==> config.mk <==
export PLATFORM = asap7
export DESIGN_NAME = trap_controller
export DESIGN_NICKNAME = d
export VERILOG_FILES = /design/src/rtl/trap_controller_pkg.sv /design/src/rtl/trap_cause_encode.sv /design/src/rtl/trap_controller.sv
export SDC_FILE = /design/constraint.sdc
export NUM_CORES = 1
export LEC_CHECK = 0
export BUFFER_PORTS_ARGS = -buffer_cell BUFx2_ASAP7_75t_R
export CORE_AREA = 1 1 15.2 15.4
export CORNER = BC
export DETAILED_ROUTE_END_ITERATION = 10
export DIE_AREA = 0 0 16.2 16.4
export GPL_TIMING_DRIVEN = 0
export PLACE_DENSITY = 0.75
export SLEW_MARGIN = 25
export SYNTH_ARGS = -nofsm -noshare
export SYNTH_HDL_FRONTEND = slang
export SYNTH_SLANG_ARGS = --single-unit
==> constraint.sdc <==
# times in ps, capacitances in fF
create_clock -name i_Clock -period 210 [get_ports i_Clock]
set_input_delay 10.5 -clock i_Clock [delete_from_list [all_inputs] [get_ports i_Clock]]
set_output_delay 10.5 -clock i_Clock [all_outputs]
set_load 2 [all_outputs]
==> src/rtl/trap_controller_pkg.sv <==
// Shared definitions for the machine-mode trap sequencer: CSR addresses, cause codes,
// mstatus field positions, state encoding and the mstatus update rules.
package trap_controller_pkg;

    localparam logic [11:0] CSR_MSTATUS = 12'h300;
    localparam logic [11:0] CSR_MTVEC   = 12'h305;
    localparam logic [11:0] CSR_MEPC    = 12'h341;
    localparam logic [11:0] CSR_MCAUSE  = 12'h342;
    localparam logic [11:0] CSR_MTVAL   = 12'h343;

    localparam logic [3:0] CAUSE_ILLEGAL = 4'd2;
    localparam logic [3:0] CAUSE_EBREAK  = 4'd3;
    localparam logic [3:0] CAUSE_ECALL   = 4'd11;

    localparam int MSTATUS_MIE    = 3;
    localparam int MSTATUS_MPIE   = 7;
    localparam int MSTATUS_MPP_LO = 11;
    localparam int MSTATUS_MPP_HI = 12;

    typedef enum logic [3:0] {
        ST_IDLE       = 4'd0,
        ST_T_MTVEC    = 4'd1,
        ST_T_MEPC     = 4'd2,
        ST_T_MCAUSE   = 4'd3,
        ST_T_MTVAL    = 4'd4,
        ST_T_MSTAT_RD = 4'd5,
        ST_T_MSTAT_WR = 4'd6,
        ST_REDIRECT   = 4'd7,
        ST_R_MEPC     = 4'd8,
        ST_R_MSTAT_RD = 4'd9,
        ST_R_MSTAT_WR = 4'd10
    } state_e;

    typedef struct packed {
        logic       is_trap;
        logic       is_mret;
        logic [3:0] cause;
    } trap_event_t;

    function automatic logic [31:0] mstatus_on_trap(input logic [31:0] s);
        logic [31:0] r;
        r = s;
        r[MSTATUS_MPIE] = s[MSTATUS_MIE];
        r[MSTATUS_MIE]  = 1'b0;
        r[MSTATUS_MPP_HI:MSTATUS_MPP_LO] = 2'b11;
        return r;
    endfunction

    // M-mode only, so MPP is always left at machine mode on return as well.
    function automatic logic [31:0] mstatus_on_mret(input logic [31:0] s);
        logic [31:0] r;
        r = s;
        r[MSTATUS_MIE]  = s[MSTATUS_MPIE];
        r[MSTATUS_MPIE] = 1'b1;
        r[MSTATUS_MPP_HI:MSTATUS_MPP_LO] = 2'b11;
        return r;
    endfunction

endpackage

==> src/rtl/trap_cause_encode.sv <==
// Priority encoder from decoded trap flags to the event to sequence.
// Any synchronous exception outranks MRET; illegal > EBREAK > ECALL.
module trap_cause_encode
    import trap_controller_pkg::*;
(
    input  logic        i_EnvironmentCall,
    input  logic        i_EnvironmentBreak,
    input  logic        i_ReturnFromTrap,
    input  logic        i_IllegalInstruction,
    output trap_event_t o_Event
);

    always_comb begin
        o_Event = '0;
        if (i_IllegalInstruction) begin
            o_Event.is_trap = 1'b1;
            o_Event.cause   = CAUSE_ILLEGAL;
        end else if (i_EnvironmentBreak) begin
            o_Event.is_trap = 1'b1;
            o_Event.cause   = CAUSE_EBREAK;
        end else if (i_EnvironmentCall) begin
            o_Event.is_trap = 1'b1;
            o_Event.cause   = CAUSE_ECALL;
        end else if (i_ReturnFromTrap) begin
            o_Event.is_mret = 1'b1;
        end
    end

endmodule

==> src/rtl/trap_controller.sv <==
// Machine-mode trap entry / MRET sequencer: stalls execute, walks the CSR port, redirects fetch.
//
// state         | meaning
// IDLE          | waiting for a valid trap/MRET in execute
// T_MTVEC       | read mtvec, keep direct-mode base
// T_MEPC        | write mepc with faulting PC
// T_MCAUSE      | write mcause
// T_MTVAL       | write mtval
// T_MSTAT_RD    | read mstatus
// T_MSTAT_WR    | write mstatus with interrupts disabled
// REDIRECT      | redirect fetch to trap vector or saved mepc
// R_MEPC        | read mepc as return target
// R_MSTAT_RD    | read mstatus
// R_MSTAT_WR    | write mstatus with interrupt enable restored
module trap_controller
    import trap_controller_pkg::*;
#(
    parameter int XLEN               = 32,
    parameter bit MTVAL_ILLEGAL_INSN = 1'b1
) (
    input  logic            i_Clock,
    input  logic            i_Reset,
    input  logic            i_Valid,
    input  logic [XLEN-1:0] i_PC,
    input  logic [XLEN-1:0] i_InstructionWord,
    input  logic            i_EnvironmentCall,
    input  logic            i_EnvironmentBreak,
    input  logic            i_ReturnFromTrap,
    input  logic            i_IllegalInstruction,
    input  logic [XLEN-1:0] i_CsrReadData,
    output logic            o_Stall,
    output logic [11:0]     o_CsrNumber,
    output logic            o_CsrReadEnable,
    output logic            o_CsrWriteEnable,
    output logic [XLEN-1:0] o_CsrWriteData,
    output logic            o_Redirect,
    output logic [XLEN-1:0] o_RedirectPC,
    output logic            o_TrapEntered
);

    trap_event_t     evt;
    state_e          state_q, state_d;
    logic [XLEN-1:0] pc_q;
    logic [XLEN-1:0] insn_q;
    logic [XLEN-1:0] target_q;
    logic [XLEN-1:0] mstatus_q;
    logic [3:0]      cause_q;
    logic            trap_path_q;
    logic [XLEN-1:0] mtval_value;
    logic            accept;
    logic            busy;

    trap_cause_encode u_cause_encode (
        .i_EnvironmentCall    (i_EnvironmentCall),
        .i_EnvironmentBreak   (i_EnvironmentBreak),
        .i_ReturnFromTrap     (i_ReturnFromTrap),
        .i_IllegalInstruction (i_IllegalInstruction),
        .o_Event              (evt)
    );

    assign accept = !i_Reset && (state_q == ST_IDLE) && i_Valid && (evt.is_trap || evt.is_mret);

    always_ff @(posedge i_Clock) begin
        if (i_Reset) begin
            state_q <= ST_IDLE;
        end else begin
            state_q <= state_d;
        end
    end

    always_comb begin
        state_d = ST_IDLE;
        case (state_q)
            ST_IDLE: begin
                if (accept) begin
                    state_d = evt.is_trap ? ST_T_MTVEC : ST_R_MEPC;
                end
            end
            ST_T_MTVEC:    state_d = ST_T_MEPC;
            ST_T_MEPC:     state_d = ST_T_MCAUSE;
            ST_T_MCAUSE:   state_d = ST_T_MTVAL;
            ST_T_MTVAL:    state_d = ST_T_MSTAT_RD;
            ST_T_MSTAT_RD: state_d = ST_T_MSTAT_WR;
            ST_T_MSTAT_WR: state_d = ST_REDIRECT;
            ST_R_MEPC:     state_d = ST_R_MSTAT_RD;
            ST_R_MSTAT_RD: state_d = ST_R_MSTAT_WR;
            ST_R_MSTAT_WR: state_d = ST_REDIRECT;
            default:       state_d = ST_IDLE;
        endcase
    end

    // Event context and CSR read results captured along the sequence.
    always_ff @(posedge i_Clock) begin
        if (i_Reset) begin
            pc_q        <= '0;
            insn_q      <= '0;
            cause_q     <= '0;
            trap_path_q <= 1'b0;
            target_q    <= '0;
            mstatus_q   <= '0;
        end else begin
            if (accept) begin
                pc_q        <= i_PC;
                insn_q      <= i_InstructionWord;
                cause_q     <= evt.cause;
                trap_path_q <= evt.is_trap;
            end
            if (state_q == ST_T_MTVEC || state_q == ST_R_MEPC) begin
                target_q <= {i_CsrReadData[XLEN-1:2], 2'b00};
            end
            if (state_q == ST_T_MSTAT_RD || state_q == ST_R_MSTAT_RD) begin
                mstatus_q <= i_CsrReadData;
            end
        end
    end

    always_comb begin
        case (cause_q)
            CAUSE_ILLEGAL: mtval_value = MTVAL_ILLEGAL_INSN ? insn_q : '0;
            CAUSE_EBREAK:  mtval_value = pc_q;
            default:       mtval_value = '0;
        endcase
    end

    // Outputs are forced quiet while reset is asserted so an aborted sequence issues nothing further.
    always_comb begin
        busy             = 1'b0;
        o_CsrNumber      = '0;
        o_CsrReadEnable  = 1'b0;
        o_CsrWriteEnable = 1'b0;
        o_CsrWriteData   = '0;
        o_Redirect       = 1'b0;
        o_RedirectPC     = '0;
        o_TrapEntered    = 1'b0;
        if (!i_Reset) begin
            case (state_q)
                ST_T_MTVEC: begin
                    busy            = 1'b1;
                    o_CsrNumber     = CSR_MTVEC;
                    o_CsrReadEnable = 1'b1;
                end
                ST_T_MEPC: begin
                    busy             = 1'b1;
                    o_CsrNumber      = CSR_MEPC;
                    o_CsrWriteEnable = 1'b1;
                    o_CsrWriteData   = {pc_q[XLEN-1:2], 2'b00};
                end
                ST_T_MCAUSE: begin
                    busy             = 1'b1;
                    o_CsrNumber      = CSR_MCAUSE;
                    o_CsrWriteEnable = 1'b1;
                    o_CsrWriteData   = {{(XLEN-4){1'b0}}, cause_q};
                end
                ST_T_MTVAL: begin
                    busy             = 1'b1;
                    o_CsrNumber      = CSR_MTVAL;
                    o_CsrWriteEnable = 1'b1;
                    o_CsrWriteData   = mtval_value;
                end
                ST_T_MSTAT_RD, ST_R_MSTAT_RD: begin
                    busy            = 1'b1;
                    o_CsrNumber     = CSR_MSTATUS;
                    o_CsrReadEnable = 1'b1;
                end
                ST_T_MSTAT_WR: begin
                    busy             = 1'b1;
                    o_CsrNumber      = CSR_MSTATUS;
                    o_CsrWriteEnable = 1'b1;
                    o_CsrWriteData   = mstatus_on_trap(mstatus_q);
                end
                ST_R_MEPC: begin
                    busy            = 1'b1;
                    o_CsrNumber     = CSR_MEPC;
                    o_CsrReadEnable = 1'b1;
                end
                ST_R_MSTAT_WR: begin
                    busy             = 1'b1;
                    o_CsrNumber      = CSR_MSTATUS;
                    o_CsrWriteEnable = 1'b1;
                    o_CsrWriteData   = mstatus_on_mret(mstatus_q);
                end
                ST_REDIRECT: begin
                    busy          = 1'b1;
                    o_Redirect    = 1'b1;
                    o_RedirectPC  = target_q;
                    o_TrapEntered = trap_path_q;
                end
                default: ;
            endcase
        end
    end

    assign o_Stall = accept || busy;

endmodule

==> summary.txt, run 1 <==
Status
  – Run status: complete, but fails checks
  – Failing checks: negative setup slack

Setup path
  – CP cell instances: BUFx6f, NAND2x2, OR5x2, BUFx6f, OA33x2, AOI21x1, BUFx3
  – CP startpoint kind: flop
  – Worst EP required: 200 ps
  – R2R Setup Slk: -23 ps
  – Crit path max-delay family: simple AND/OR/NAND/NOR gates
  – Critical path class: flop to output port
  – Worst-path maximum fanout: 8
  – Nature of the critical path endpoint: output port
  – WP data arrival: approximately 260 ps
  – CP max stage cell: OR5x2
  – CP peak stage delay: 56 ps
  – CP bufs+invs: 3
  – Crit-path most repeated cell: BUFx6f

Power and ir drop
  – Reg power frac: 31.5%
  – Clock Power Share: 22.5%
  – Leak Pwr: ~110 nW
  – Switching power: 1.568 mW
  – Power per cell area: 31060 mW/mm^2
  – Power Internal: ~3.2 mW
  – Net Sw Frac: between 30 and 40%
  – Combinational share of power: 46.0%
  – Worst vdd ir: 10.30 mV

Synthesis
  – Synth area leaders: DFFHQNx1 39%, OA211x2 15%, NAND2x1 8.5%
  – Synth warnings: 1
  – List of most frequent post-synthesis cells: 131 x DFFHQNx1, 128 x OA211x2, 96 x NAND2x1
  – Compound-gate portion of the synthesized area: 28.59%
  – XOR/XNOR share of the synthesized area: less than 1%
  – Avg Cell Area, Syn: ~0.13 um^2
  – Top FF cell, synth: DFFHQNx1
  – Syn Inst Count: a little under 800
  – Number of synthesized register bits: 131
  – Most common cell in the synthesized netlist: DFFHQNx1
  – Ys async rst share: 0%
  – Netlist Area Pre-Place: 98.66 um^2
  – Sequential area share after synthesis: 38.72%
  – Library cells used by synthesis: 31
  – Post-synthesis adder-cell area fraction: 0%
  – Post-synth top area share: 38.72%
  – Largest family of logic cells by synthesized area: compound AO/OA/AOI/OAI gates
  – Post-synth top area cell: DFFHQNx1
  – Simple-gate portion of the synthesized area: 21.19%

Clock tree
  – TritonCTS Sinks: 131
  – Clock Latency Late Sink: 63 ps
  – Root Buffer: BUFx4
  – H-tree depth: 4
  – Cts bufs inserted: 17
  – CTS max path bufs: 2
  – Worst-path clk slew: 13 ps
  – CTS tree: done

Global route
  – Pin count of the biggest net entering global routing: 17
  – Vias in the first global route: 8657
  – Overflow after GRT: 0
  – First-pass GRT wire length: ~4400 um
  – GRT Total Usage: between 10% and 20%

Floorplan
  – Initial core utilization: approximately 49%
  – CORE AREA: between 200 and 250 um^2
  – I/O pin count: 184
  – Die Ht: 16.40 um
  – Die W: 16.20 um
  – Core Rows: 53
  – Die Footprint: 265.7 um^2

STA
  – Worst Clk Skew: between 4 and 5 ps
  – Pins over their slew limit: 0
  – Final period util: 130.3%
  – Rel. slew slack: 81.09%
  – Final setup violation count: 167
  – Worst-margin pin slew: 60.50 ps
  – Fin worst setup slack: -63.55 ps
  – Crit path time final: about 270 ps
  – Hold slack final: around 1.7 ps
  – RSZ-0062 raised after global routing: yes
  – Max Freq: 3.656 GHz
  – Final Hold Fails: 0

Cells and area
  – Fillers: 822
  – Final net count: 1435
  – Area of the multi-input gates: 51.18 um^2
  – Share of cells above drive strength 1: 68.92%
  – Area Overhead vs Synth: 56.32%
  – Reg area: ~38 um^2
  – Ant diodes: 0

Drt
  – Router iterations before antenna repair: 4
  – DRT M2 WL: 1034 um
  – Vias: 9971
  – Wirelength per Cell: 2.221 um
  – Drt drc: 0
  – Antenna Violating Nets Remaining: 0
  – Final wirelength: 3223 um
  – M3 wire length: 1675 um
  – Vias per cell: 6.872
  – Starting DRC count in detailed routing: 251
  – M4 wire len: 393 um

Run
  – MaxCap Viol Count: 0

Placed design
  – Place WS: -17.21 ps
  – Detail Placement HPWL: 1877 um
  – PortBufs: 174
  – Final RePlAce weighted congestion: ~0.57

Worst hold path
  – Hold Crit Class: input port to flop
worst reg2reg max path, delay by kind of cell (launching register included):
kind                   cells  stage delay (ps)
buffers and inverters      5               85
flip-flops                 1               39
AO/OA/AOI/OAI              1               19
AND/OR/NAND/NOR            3               81
per-layer routing:
metal / GRT usage (%) / up-vias / part of all wire, %
M2: 28.35 / 5221 / 32
M7: 0 / - / 0
M1: - / 3785 / -
M5: 3.382 / 2 / 3.7
M6: 0 / 0 / 0
M3: 27.17 / 834 / 52
M4: 3.559 / 129 / 12
cell families (layout without fill, tap and decap cells):
kind of cell	Yosys count	in the layout
compound gates	243	243
xor+xnor	4	4
flops	131	131
other cells	1	8
buf+inv	165	723
simple gates	234	236
state kept, by name (all words and copies together), names as in the netlist:
register / cells
insn_q: 32
cause_q: 3
state_q: 4
pc_q: 32
target_q: 30
mstatus_q: 30
placed cells by master, fill, tap and decap left out, types with 34 or more instances in the layout:
cell type and count:
AOI21x1 34, DFFHQNx1 130, BUFx3 101, NOR2x1 35, BUFx2 454, OA211x2 128, AO21x1 34, BUFx6f 46
NAND2x1 84, INVx1 73, OR2x2 67
area by class of cell:
type	instances	area share, %
tie	8	0.2269
clock inverter	11	0.9737
buffer	86	6.703
sequential	131	24.78
clock buffer	21	2.846
timing repair buffer	528	27.01
multi-input combinational	483	33.18
inverter	77	2.278
tap	106	2.004
what timing repair did:
| action | in CTS | in global routing |
|---|---|---|
| setup buffers | 21 | 17 |
| pin swaps | 72 | 16 |
| gates cloned | 7 | 9 |
| resized for setup | 129 | 104 |
| setup endpoints to repair | 102 | 196 |
| hold buffers | 225 | 80 |
| hold endpoints to repair | 129 | 72 |
power by group through the flow:
stage / logic [mW] / clock network [mW] / registers (mW)
finish: 2.20 / 1.08 / 1.51
detailed placement: 1.60 / 0 / 1.52
global route: 2.26 / 1.11 / 1.52
global placement: 1.59 / 0 / 1.52
floorplan: 1.38 / 0 / 1.51
CTS: 1.87 / 1.07 / 1.49
stage by stage:
| stage | utilization [%] | setup TNS [ps] | power, mW | instances | instance area (um^2) |
|---|---|---|---|---|---|
| 2_1_floorplan | - | 0 | 2.886 | 785 | 98.97 |
| 3_3_place_gp | 56.68 | -474.3 | 3.114 | 1065 | 114.7 |
| 3_5_place_dp | 56.68 | -527.4 | 3.124 | 1065 | 114.7 |
| 4_1_cts | 70.29 | -3321 | 4.433 | 1348 | 142.3 |
| 5_1_grt | 76.18 | -5033 | 4.890 | 1451 | 154.2 |
| 6_report | 76.18 | -4389 | 4.790 | 1451 | 154.2 |
final timing paths:
| check | start | endpoint | depth (start not counted) |
|---|---|---|---|
| worst max-delay path | state_q[3] | o_CsrWriteData[6] | 7 |
| worst min register to register | cause_q[3] | cause_q[3] | 2 |
| worst max register to register | state_q[0] | pc_q[31] | 9 |
| worst min-delay path | i_PC[23] | pc_q[23] | 5 |
(Power assumes the default switching activity.)
==> run 2, diff against run 1 <==
--- a/config.mk
+++ b/config.mk
@@ -6,10 +6,12 @@
 export NUM_CORES = 1
 export LEC_CHECK = 0
 export BUFFER_PORTS_ARGS = -buffer_cell BUFx2_ASAP7_75t_R
-export CORE_AREA = 1 1 15.2 15.4
+export CORE_AREA = 1 1 14.5 16.1
 export CORNER = BC
+export CTS_BUF_LIST = BUFx8_ASAP7_75t_R
+export CTS_CLUSTER_SIZE = 14
 export DETAILED_ROUTE_END_ITERATION = 10
-export DIE_AREA = 0 0 16.2 16.4
+export DIE_AREA = 0 0 15.5 17.1
 export GPL_TIMING_DRIVEN = 0
 export PLACE_DENSITY = 0.75
 export SLEW_MARGIN = 25
==> run 2 against run 1 <==
Compared with the run above: the run still ends with negative setup slack unresolved; register-to-register slack got worse by 21 ps; sequential power barely moved; die area fell by 0.24%; non-clock buffer count fell by 95; setup slack improved by 12 ps; wire length fell by 11%; largest cell class is now multi-input combinational cells; largest power group unchanged.
==> summary.txt, run 2 (same netlist as run 1, synthesis figures left out) <==
Cells and area
  – Design area: 148.8 um^2 (-3.5%)
  – Fin util: 74.53% (-1.6 points)
  – Most common cell after layout, fill and taps aside: BUFx2
  – Share of cells above drive strength 1: 68.59% (-0.33 points)
  – Final net count: 1339 (-6.7%)
  – Layout Cells excl Fill: 1358 (-6.4%)
  – Largest regs: insn_q x32, pc_q x32
  – Area Overhead vs Synth: 50.83%
  – Commonest non-fill, non-tap cells in the layout: 343 x BUFx2, 130 x DFFHQNx1, 128 x OA211x2, 103 x BUFx3, 78 x NAND2x1
  – Ant diodes: 0 (unchanged)

Setup path
  – WP data arrival: 251 ps (-12 ps)
  – R2r startpoint: state_q[3]
  – R2R Setup Slk: -44 ps (-21 ps)
  – Reg2reg end: pc_q[31]
  – Critical path class: flop to output port
  – Worst EP required: 200 ps (about the same)
  – Nature of the critical path endpoint: output port
  – CP startpoint kind: flop
  – Worst-path maximum fanout: 7 (-1)
  – Cells on worst reg2reg path: 11 (+2)

Status
  – Run status: complete, but fails checks
  – Failing checks: negative setup slack

Global route
  – First-pass GRT wire length: 4250 um (-2.5%)
  – Vias in the first global route: 8754 (+1.1%)
  – Overflow after GRT: 0 (unchanged)
  – GRT Total Usage: 12.40% (-0.47 points)
  – Pin count of the biggest net entering global routing: 17 (unchanged)

Drt
  – Final wirelength: 2879 um (-11%)
  – Starting DRC count in detailed routing: 248 (-1.2%)
  – Vias: 9244 (-7.3%)
  – Wirelength per Cell: 2.120 um (-4.6%)
  – Vias per cell: 6.807 (-0.94%)
  – Drt drc: 0 (unchanged)
  – Router iterations before antenna repair: 4 (unchanged)
  – Antenna Violating Nets Remaining: 0 (unchanged)

Floorplan
  – Core Rows: 55 (+3.8%)
  – Die Ht: 17.10 um (+4.3%)
  – I/O pin count: 184 (unchanged)
  – Initial core utilization: 49.41% (+0.68 points)
  – Die W: 15.50 um (-4.3%)
  – Die Footprint: 265.1 um^2 (-0.24%)
  – CORE AREA: 199.7 um^2 (-1.4%)

Power and ir drop
  – Clock Power Share: 18.1% (-4.4 points)
  – Net Sw Frac: 33.32% (+0.60 points)
  – Worst vdd ir: 9.402 mV (-8.7%)
  – Switching power: 1.517 mW (-3.2%)
  – Combinational share of power: 48.3% (+2.3 points)
  – Power per cell area: 30590 mW/mm^2 (-1.5%)
  – Leak Pwr: 112.7 nW (-1.6%)
  – Power Internal: 3.035 mW (-5.8%)
  – Reg power frac: 33.6% (+2.1 points)
  – Total power: 4.552 mW (-5.0%)

Placed design
  – Placed inst area: 114.9 um^2 (+0.10%)
  – Detail Placement HPWL: 1870 um (-0.39%)
  – Final RePlAce weighted congestion: 0.5606 (-1.4%)
  – Cells after DPL: 1069 (+0.38%)
  – PortBufs: 174 (unchanged)
  – Place WS: -17.14 ps (+0.06550 ps)

STA
  – Final setup violation count: 183 (+9.6%)
  – Rel. slew slack: 84.03% (+2.9 points)
  – RSZ-0062 raised after global routing: yes
  – Fin worst setup slack: -51.22 ps (+12.33 ps)
  – Pins over their slew limit: 0 (unchanged)
  – Max Freq: 3.828 GHz (+4.7%)
  – Worst-margin pin slew: 51.10 ps (-9.396 ps)
  – Hold slack final: 0.3594 ps (-1.292 ps)
  – Crit path time final: 261.2 ps (-12.33 ps)
  – TNS Setup: -5816 ps (-1428 ps)
  – Final Hold Fails: 0 (unchanged)
  – Final period util: 124.4% (-5.9 points)
  – Worst Clk Skew: 6.701 ps (+2.695 ps)

Clock tree
  – Clock Latency Late Sink: 51 ps (-12 ps)
  – Cts bufs inserted: 17 (unchanged)
  – CTS tree: done
  – Worst-path clk slew: 14 ps (about the same)
  – H-tree depth: 4 (unchanged)
  – Root Buffer: BUFx8
  – TritonCTS Sinks: 131 (unchanged)
  – CTS max path bufs: 2 (unchanged)

Worst hold path
  – Hold depth: 4 (-1)
  – Worst Hold End: cause_q[3]
  – Hold path start: i_EnvironmentCall
  – Hold Crit Class: input port to flop

Run
  – MaxCap Viol Count: 0 (unchanged)
## run 2: cell count changes in the layout (fill, tap and decap cells not counted), moves of 4 or more
cell     before  now
INVx4         1    5
BUFx12f      12   19
NAND2x2      14   19
BUFx2       454  343
NOR2x2        0   20
NAND2x1      84   78
BUFx10       16    0
BUFx8         0   18
NOR2x1       35   15
## run 2: cell type report
| cell class | instances | area (um^2) |
|---|---|---|
| inverters | 77 | 3.528 |
| clock inverters | 13 | 1.064 |
| flip-flops and latches | 131 | 38.21 |
| repair buffers | 436 | 37.12 |
| tie cells | 8 | 0.3499 |
| clock buffers | 18 | 3.149 |
| multi-input cells | 482 | 52.60 |
| plain buffers | 83 | 9.579 |
| fillers | 922 | 50.86 |
| well taps | 110 | 3.208 |
## run 2: worst max path at each step
stage | start | endpoint | depth (start not counted)
2_1_floorplan | state_q[1] | o_CsrWriteData[11] | 6
3_3_place_gp | state_q[1] | o_CsrWriteData[21] | 7
3_5_place_dp | state_q[1] | o_CsrWriteData[12] | 7
4_1_cts | state_q[0] | o_CsrWriteData[12] | 7
5_1_grt | state_q[0] | o_CsrWriteData[21] | 7
6_report | state_q[0] | o_CsrWriteData[12] | 7
## run 2: metal layers
layer / wire [um] / up-vias / GRT usage (%)
M7: 0 / - / 0
M6: 0 / 0 / 0
M5: 143 / 2 / 4.322
M4: 315 / 150 / 4.105
M3: 1454 / 699 / 26.12
M2: 966 / 4803 / 25.71
M1: - / 3590 / -
## run 2: power by group through the flow
stage / sequential (mW) / combinational (mW) / clock [mW]
after floorplan: 1.51 / 1.38 / 0
after global placement: 1.52 / 1.59 / 0
after detailed placement: 1.52 / 1.60 / 0
after CTS: 1.50 / 1.90 / 0.824
after global routing: 1.54 / 2.27 / 0.857
final: 1.53 / 2.20 / 0.824
## run 2: worst max-delay path: stages, from the launching register on
cell and delay [ps]:
DFFHQNx1 39, BUFx6f 16, NAND2x2 7, OR5x2 56, BUFx6f 22, OA33x2 28
AOI21x1 11, BUFx3 17
## run 2: what timing repair did
action	4_1_cts	5_1_grt
pin swaps	70	16
gates cloned	9	6
setup buffers	28	22
hold buffers	198	2
resized for setup	192	89
endpoints found under the hold margin	126	1
setup endpoints to repair	90	168
==> run 3, diff against run 2 <==
--- a/config.mk
+++ b/config.mk
@@ -6,15 +6,17 @@
 export NUM_CORES = 1
 export LEC_CHECK = 0
 export BUFFER_PORTS_ARGS = -buffer_cell BUFx2_ASAP7_75t_R
-export CORE_AREA = 1 1 14.5 16.1
+export CORE_AREA = 1 1 14.9 16.5
 export CORNER = BC
 export CTS_BUF_LIST = BUFx8_ASAP7_75t_R
 export CTS_CLUSTER_SIZE = 14
 export DETAILED_ROUTE_END_ITERATION = 10
-export DIE_AREA = 0 0 15.5 17.1
+export DIE_AREA = 0 0 15.9 17.5
 export GPL_TIMING_DRIVEN = 0
 export PLACE_DENSITY = 0.75
 export SLEW_MARGIN = 25
 export SYNTH_ARGS = -nofsm -noshare
 export SYNTH_HDL_FRONTEND = slang
+export SYNTH_HIERARCHICAL = 1
+export SYNTH_MINIMUM_KEEP_SIZE = 0
 export SYNTH_SLANG_ARGS = --single-unit
==> run 3 against run 2 <==
Compared with the run above: the flow still finishes with violations (negative setup slack); first-iteration DRC count fell by 19%; register-to-register slack better by 50 ps; hold slack better by 5.0 ps; utilization shrank 6.1 points; final cell count is 0.74% lower; setup slack improved by 20 ps; synthesized cell count up 3.9%; combinational power fell by 34%; largest power group is now registers; via count is 1.2% higher; wire length rose by 0.63%.
==> summary.txt, run 3 <==
Status
  – Run status: complete, but fails checks
  – Failing checks: negative setup slack

Synthesis
  – Number of synthesized register bits: 133 (+1.5%)
  – Top FF cell, synth: DFFHQNx1
  – Sequential area share after synthesis: 37.32% (-1.4 points)
  – List of most frequent post-synthesis cells: 150 x NAND2x1, 148 x OA211x2, 133 x DFFHQNx1
  – Most common cell in the synthesized netlist: NAND2x1
  – Post-synth top area cell: DFFHQNx1
  – Post-synthesis adder-cell area fraction: 0.1263% (+0.13 points)
  – Library cells used by synthesis: 35 (+13%)
  – XOR/XNOR share of the synthesized area: 0.3086% (-0.34 points)
  – Post-synth top area share: 37.32% (-1.4 points)
  – Avg Cell Area, Syn: 0.1286 um^2 (+1.4%)
  – Largest family of logic cells by synthesized area: compound AO/OA/AOI/OAI gates
  – Compound-gate portion of the synthesized area: 29.80% (+1.2 points)
  – Syn Inst Count: 808 (+3.9%)
  – Ys async rst share: 0% (unchanged)
  – Synth area leaders: DFFHQNx1 37%, OA211x2 17%, NAND2x1 13%
  – Simple-gate portion of the synthesized area: 23.70% (+2.5 points)
  – Netlist Area Pre-Place: 103.9 um^2 (+5.3%)
  – Synth warnings: 33 (+32)

Setup path
  – R2r startpoint: state_q[2]
  – Worst-path maximum fanout: 10 (+3)
  – R2R Setup Slk: 6 ps (+50 ps)
  – WP data arrival: 231 ps (-20 ps)
  – Worst EP required: 200 ps (about the same)
  – Nature of the critical path endpoint: output port
  – CP cell instances: BUFx6f, OR4x2, NOR3x2, BUFx6f, AO22x1, BUFx2
  – Cells on worst reg2reg path: 7 (-4)
  – CP startpoint kind: flop
  – Crit-path most repeated cell: BUFx6f
  – CP peak stage delay: 49 ps (-7 ps)
  – Crit path max-delay family: buffers and inverters
  – Reg2reg end: mstatus_q[23]
  – Critical path class: flop to output port
  – CP max stage cell: DFFHQNx1
  – Worst path depth: 6 (-1)
  – CP bufs+invs: 3 (unchanged)

Drt
  – Drt drc: 0 (unchanged)
  – DRT M2 WL: 1035 um (+7.1%)
  – Antenna Violating Nets Remaining: 0 (unchanged)
  – Router iterations before antenna repair: 4 (unchanged)
  – Starting DRC count in detailed routing: 200 (-19%)
  – Final wirelength: 2897 um (+0.63%)
  – Wirelength per Cell: 2.149 um (+1.4%)
  – Vias: 9351 (+1.2%)
  – M3 wire length: 1462 um (+0.55%)
  – M4 wire len: 284 um (-9.8%)
  – Vias per cell: 6.937 (+1.9%)

Power and ir drop
  – Worst vdd ir: 7.230 mV (-23%)
  – Power per cell area: 25910 mW/mm^2 (-15%)
  – Leak Pwr: 101.4 nW (-10%)
  – Total power: 3.771 mW (-17%)

Global route
  – Overflow after GRT: 0 (unchanged)
  – Vias in the first global route: 8876 (+1.4%)
  – GRT Total Usage: 12.36% (-0.038 points)
  – First-pass GRT wire length: 4372 um (+2.9%)
  – Pin count of the biggest net entering global routing: 17 (unchanged)

Clock tree
  – Root Buffer: BUFx8
  – Clock Latency Late Sink: 48 ps (-3 ps)
  – CTS tree: done
  – Cts bufs inserted: 17 (unchanged)
  – Worst-path clk slew: 13 ps (about the same)
  – CTS max path bufs: 2 (unchanged)
  – H-tree depth: 4 (unchanged)
  – TritonCTS Sinks: 133 (+1.5%)

STA
  – Crit path time final: 241.3 ps (-19.90 ps)
  – Worst Clk Skew: 3.098 ps (-3.603 ps)
  – TNS Setup: -1708 ps (+4108 ps)
  – Final Hold Fails: 0 (unchanged)
  – Fin worst setup slack: -31.32 ps (+19.90 ps)
  – Final setup violation count: 72 (-61%)
  – Max Freq: 4.144 GHz (+8.2%)
  – RSZ-0062 raised after global routing: yes
  – Worst-margin pin slew: 52.58 ps (+1.478 ps)
  – Pins over their slew limit: 0 (unchanged)
  – Rel. slew slack: 83.57% (-0.46 points)
  – Final period util: 114.9% (-9.5 points)

Cells and area
  – Area of the multi-input gates: 58.26 um^2 (+11%)
  – Largest regs: insn_q x32, pc_q x32
  – Ant diodes: 0 (unchanged)
  – Area Overhead vs Synth: 40.01%
  – Most common cell after layout, fill and taps aside: BUFx2
  – Reg area: 38.80 um^2 (+1.5%)
  – Final net count: 1324 (-1.1%)
  – Fillers: 1065 (+16%)
  – Design area: 145.5 um^2 (-2.2%)
  – Commonest non-fill, non-tap cells in the layout: 369 x BUFx2, 148 x OA211x2, 148 x NAND2x1, 132 x DFFHQNx1, 67 x BUFx3
  – Share of cells above drive strength 1: 62.64% (-5.9 points)

Worst hold path
  – Hold depth: 4 (unchanged)
  – Hold path start: i_CsrReadData[11]
  – Hold Crit Class: input port to flop
  – Worst Hold End: target_q[11]

Placed design
  – PortBufs: 175 (+0.57%)
  – Detail Placement HPWL: 2026 um (+8.3%)
  – Final RePlAce weighted congestion: 0.5785 (+3.2%)
  – Placed inst area: 120.3 um^2 (+4.7%)

Floorplan
  – Die Footprint: 278.3 um^2 (+5.0%)
  – CORE AREA: 212.8 um^2 (+6.5%)
  – Die Ht: 17.50 um (+2.3%)
  – Die W: 15.90 um (+2.6%)
  – Core Rows: 57 (+3.6%)
  – I/O pin count: 184 (unchanged)
  – Initial core utilization: 48.85% (-0.56 points)

Run
  – MaxCap Viol Count: 0 (unchanged)
[run 3: how the worst max path moves through the flow]
stage,end,start
after global routing,o_CsrWriteData[25],state_q[2]
after CTS,o_CsrWriteData[30],state_q[2]
after detailed placement,o_CsrWriteData[30],state_q[1]
final,o_CsrWriteData[10],state_q[2]
after floorplan,o_CsrWriteData[10],state_q[1]
after global placement,o_CsrWriteData[30],state_q[1]
[run 3: repair_timing]
item	CTS	global route
gates resized for setup	23	123
gates cloned	0	4
hold buffers	192	1
setup buffers	8	10
endpoints found under the hold margin	125	1
endpoints found under the setup margin	72	72
pin swaps	2	5
[run 3: cells by family after synthesis]
group / after synthesis
AOI/OAI and AO/OA: 270
xor gates and xnor gates: 2
adders and majority gates: 1
buffers and inverters: 122
DFF: 133
other: 2
and+or+nand+nor: 278
[run 3: report_power, final]
| group | internal, mW | switching [mW] | leakage, nW | total, mW |
|---|---|---|---|---|
| clock | 0.439 | 0.408 | 3.61 | 0.848 |
| sequential | 1.27 | 0.188 | 21.8 | 1.46 |
| combinational | 0.799 | 0.664 | 76.0 | 1.46 |
| total | 2.51 | 1.26 | 101 | 3.77 |
[run 3: layout make-up]
| class | count | area share [%] |
|---|---|---|
| Multi-Input combinational cell | 551 | 40.04 |
| Sequential cell | 133 | 26.66 |
| Tie cell | 9 | 0.2705 |
| Timing Repair Buffer | 390 | 20.84 |
| Tap cell | 114 | 2.285 |
| Buffer | 84 | 5.782 |
| Inverter | 35 | 1.132 |
| Clock inverter | 13 | 0.7014 |
| Clock buffer | 19 | 2.285 |
[run 3: per-stage QoR]
step	hold slack (ps)	setup WS [ps]	std cells	utilization [%]
2_1_floorplan	21.58	26.13	815	-
4_1_cts	0.07293	-29.13	1334	65.70
3_5_place_dp	33.09	-7.951	1104	56.55
5_1_grt	3.298	-35.26	1348	68.39
6_report	5.362	-31.32	1348	68.39
3_3_place_gp	32.97	-8.404	1104	56.55
[run 3: routing by layer]
layer | global-route usage [%] | vias up | share of wire (%)
M1 | - | 3636 | -
M2 | 27.43 | 4932 | 36
M3 | 25.51 | 647 | 50
M4 | 3.771 | 134 | 9.8
M5 | 3.512 | 2 | 3.9
M6 | 0 | 0 | 0
M7 | 0 | - | 0
[run 3: tightest hold or removal path, delay by kind of cell]
family	cells	cell delay (ps)
AOI/OAI and AO/OA	1	21
buffers and inverters	3	34
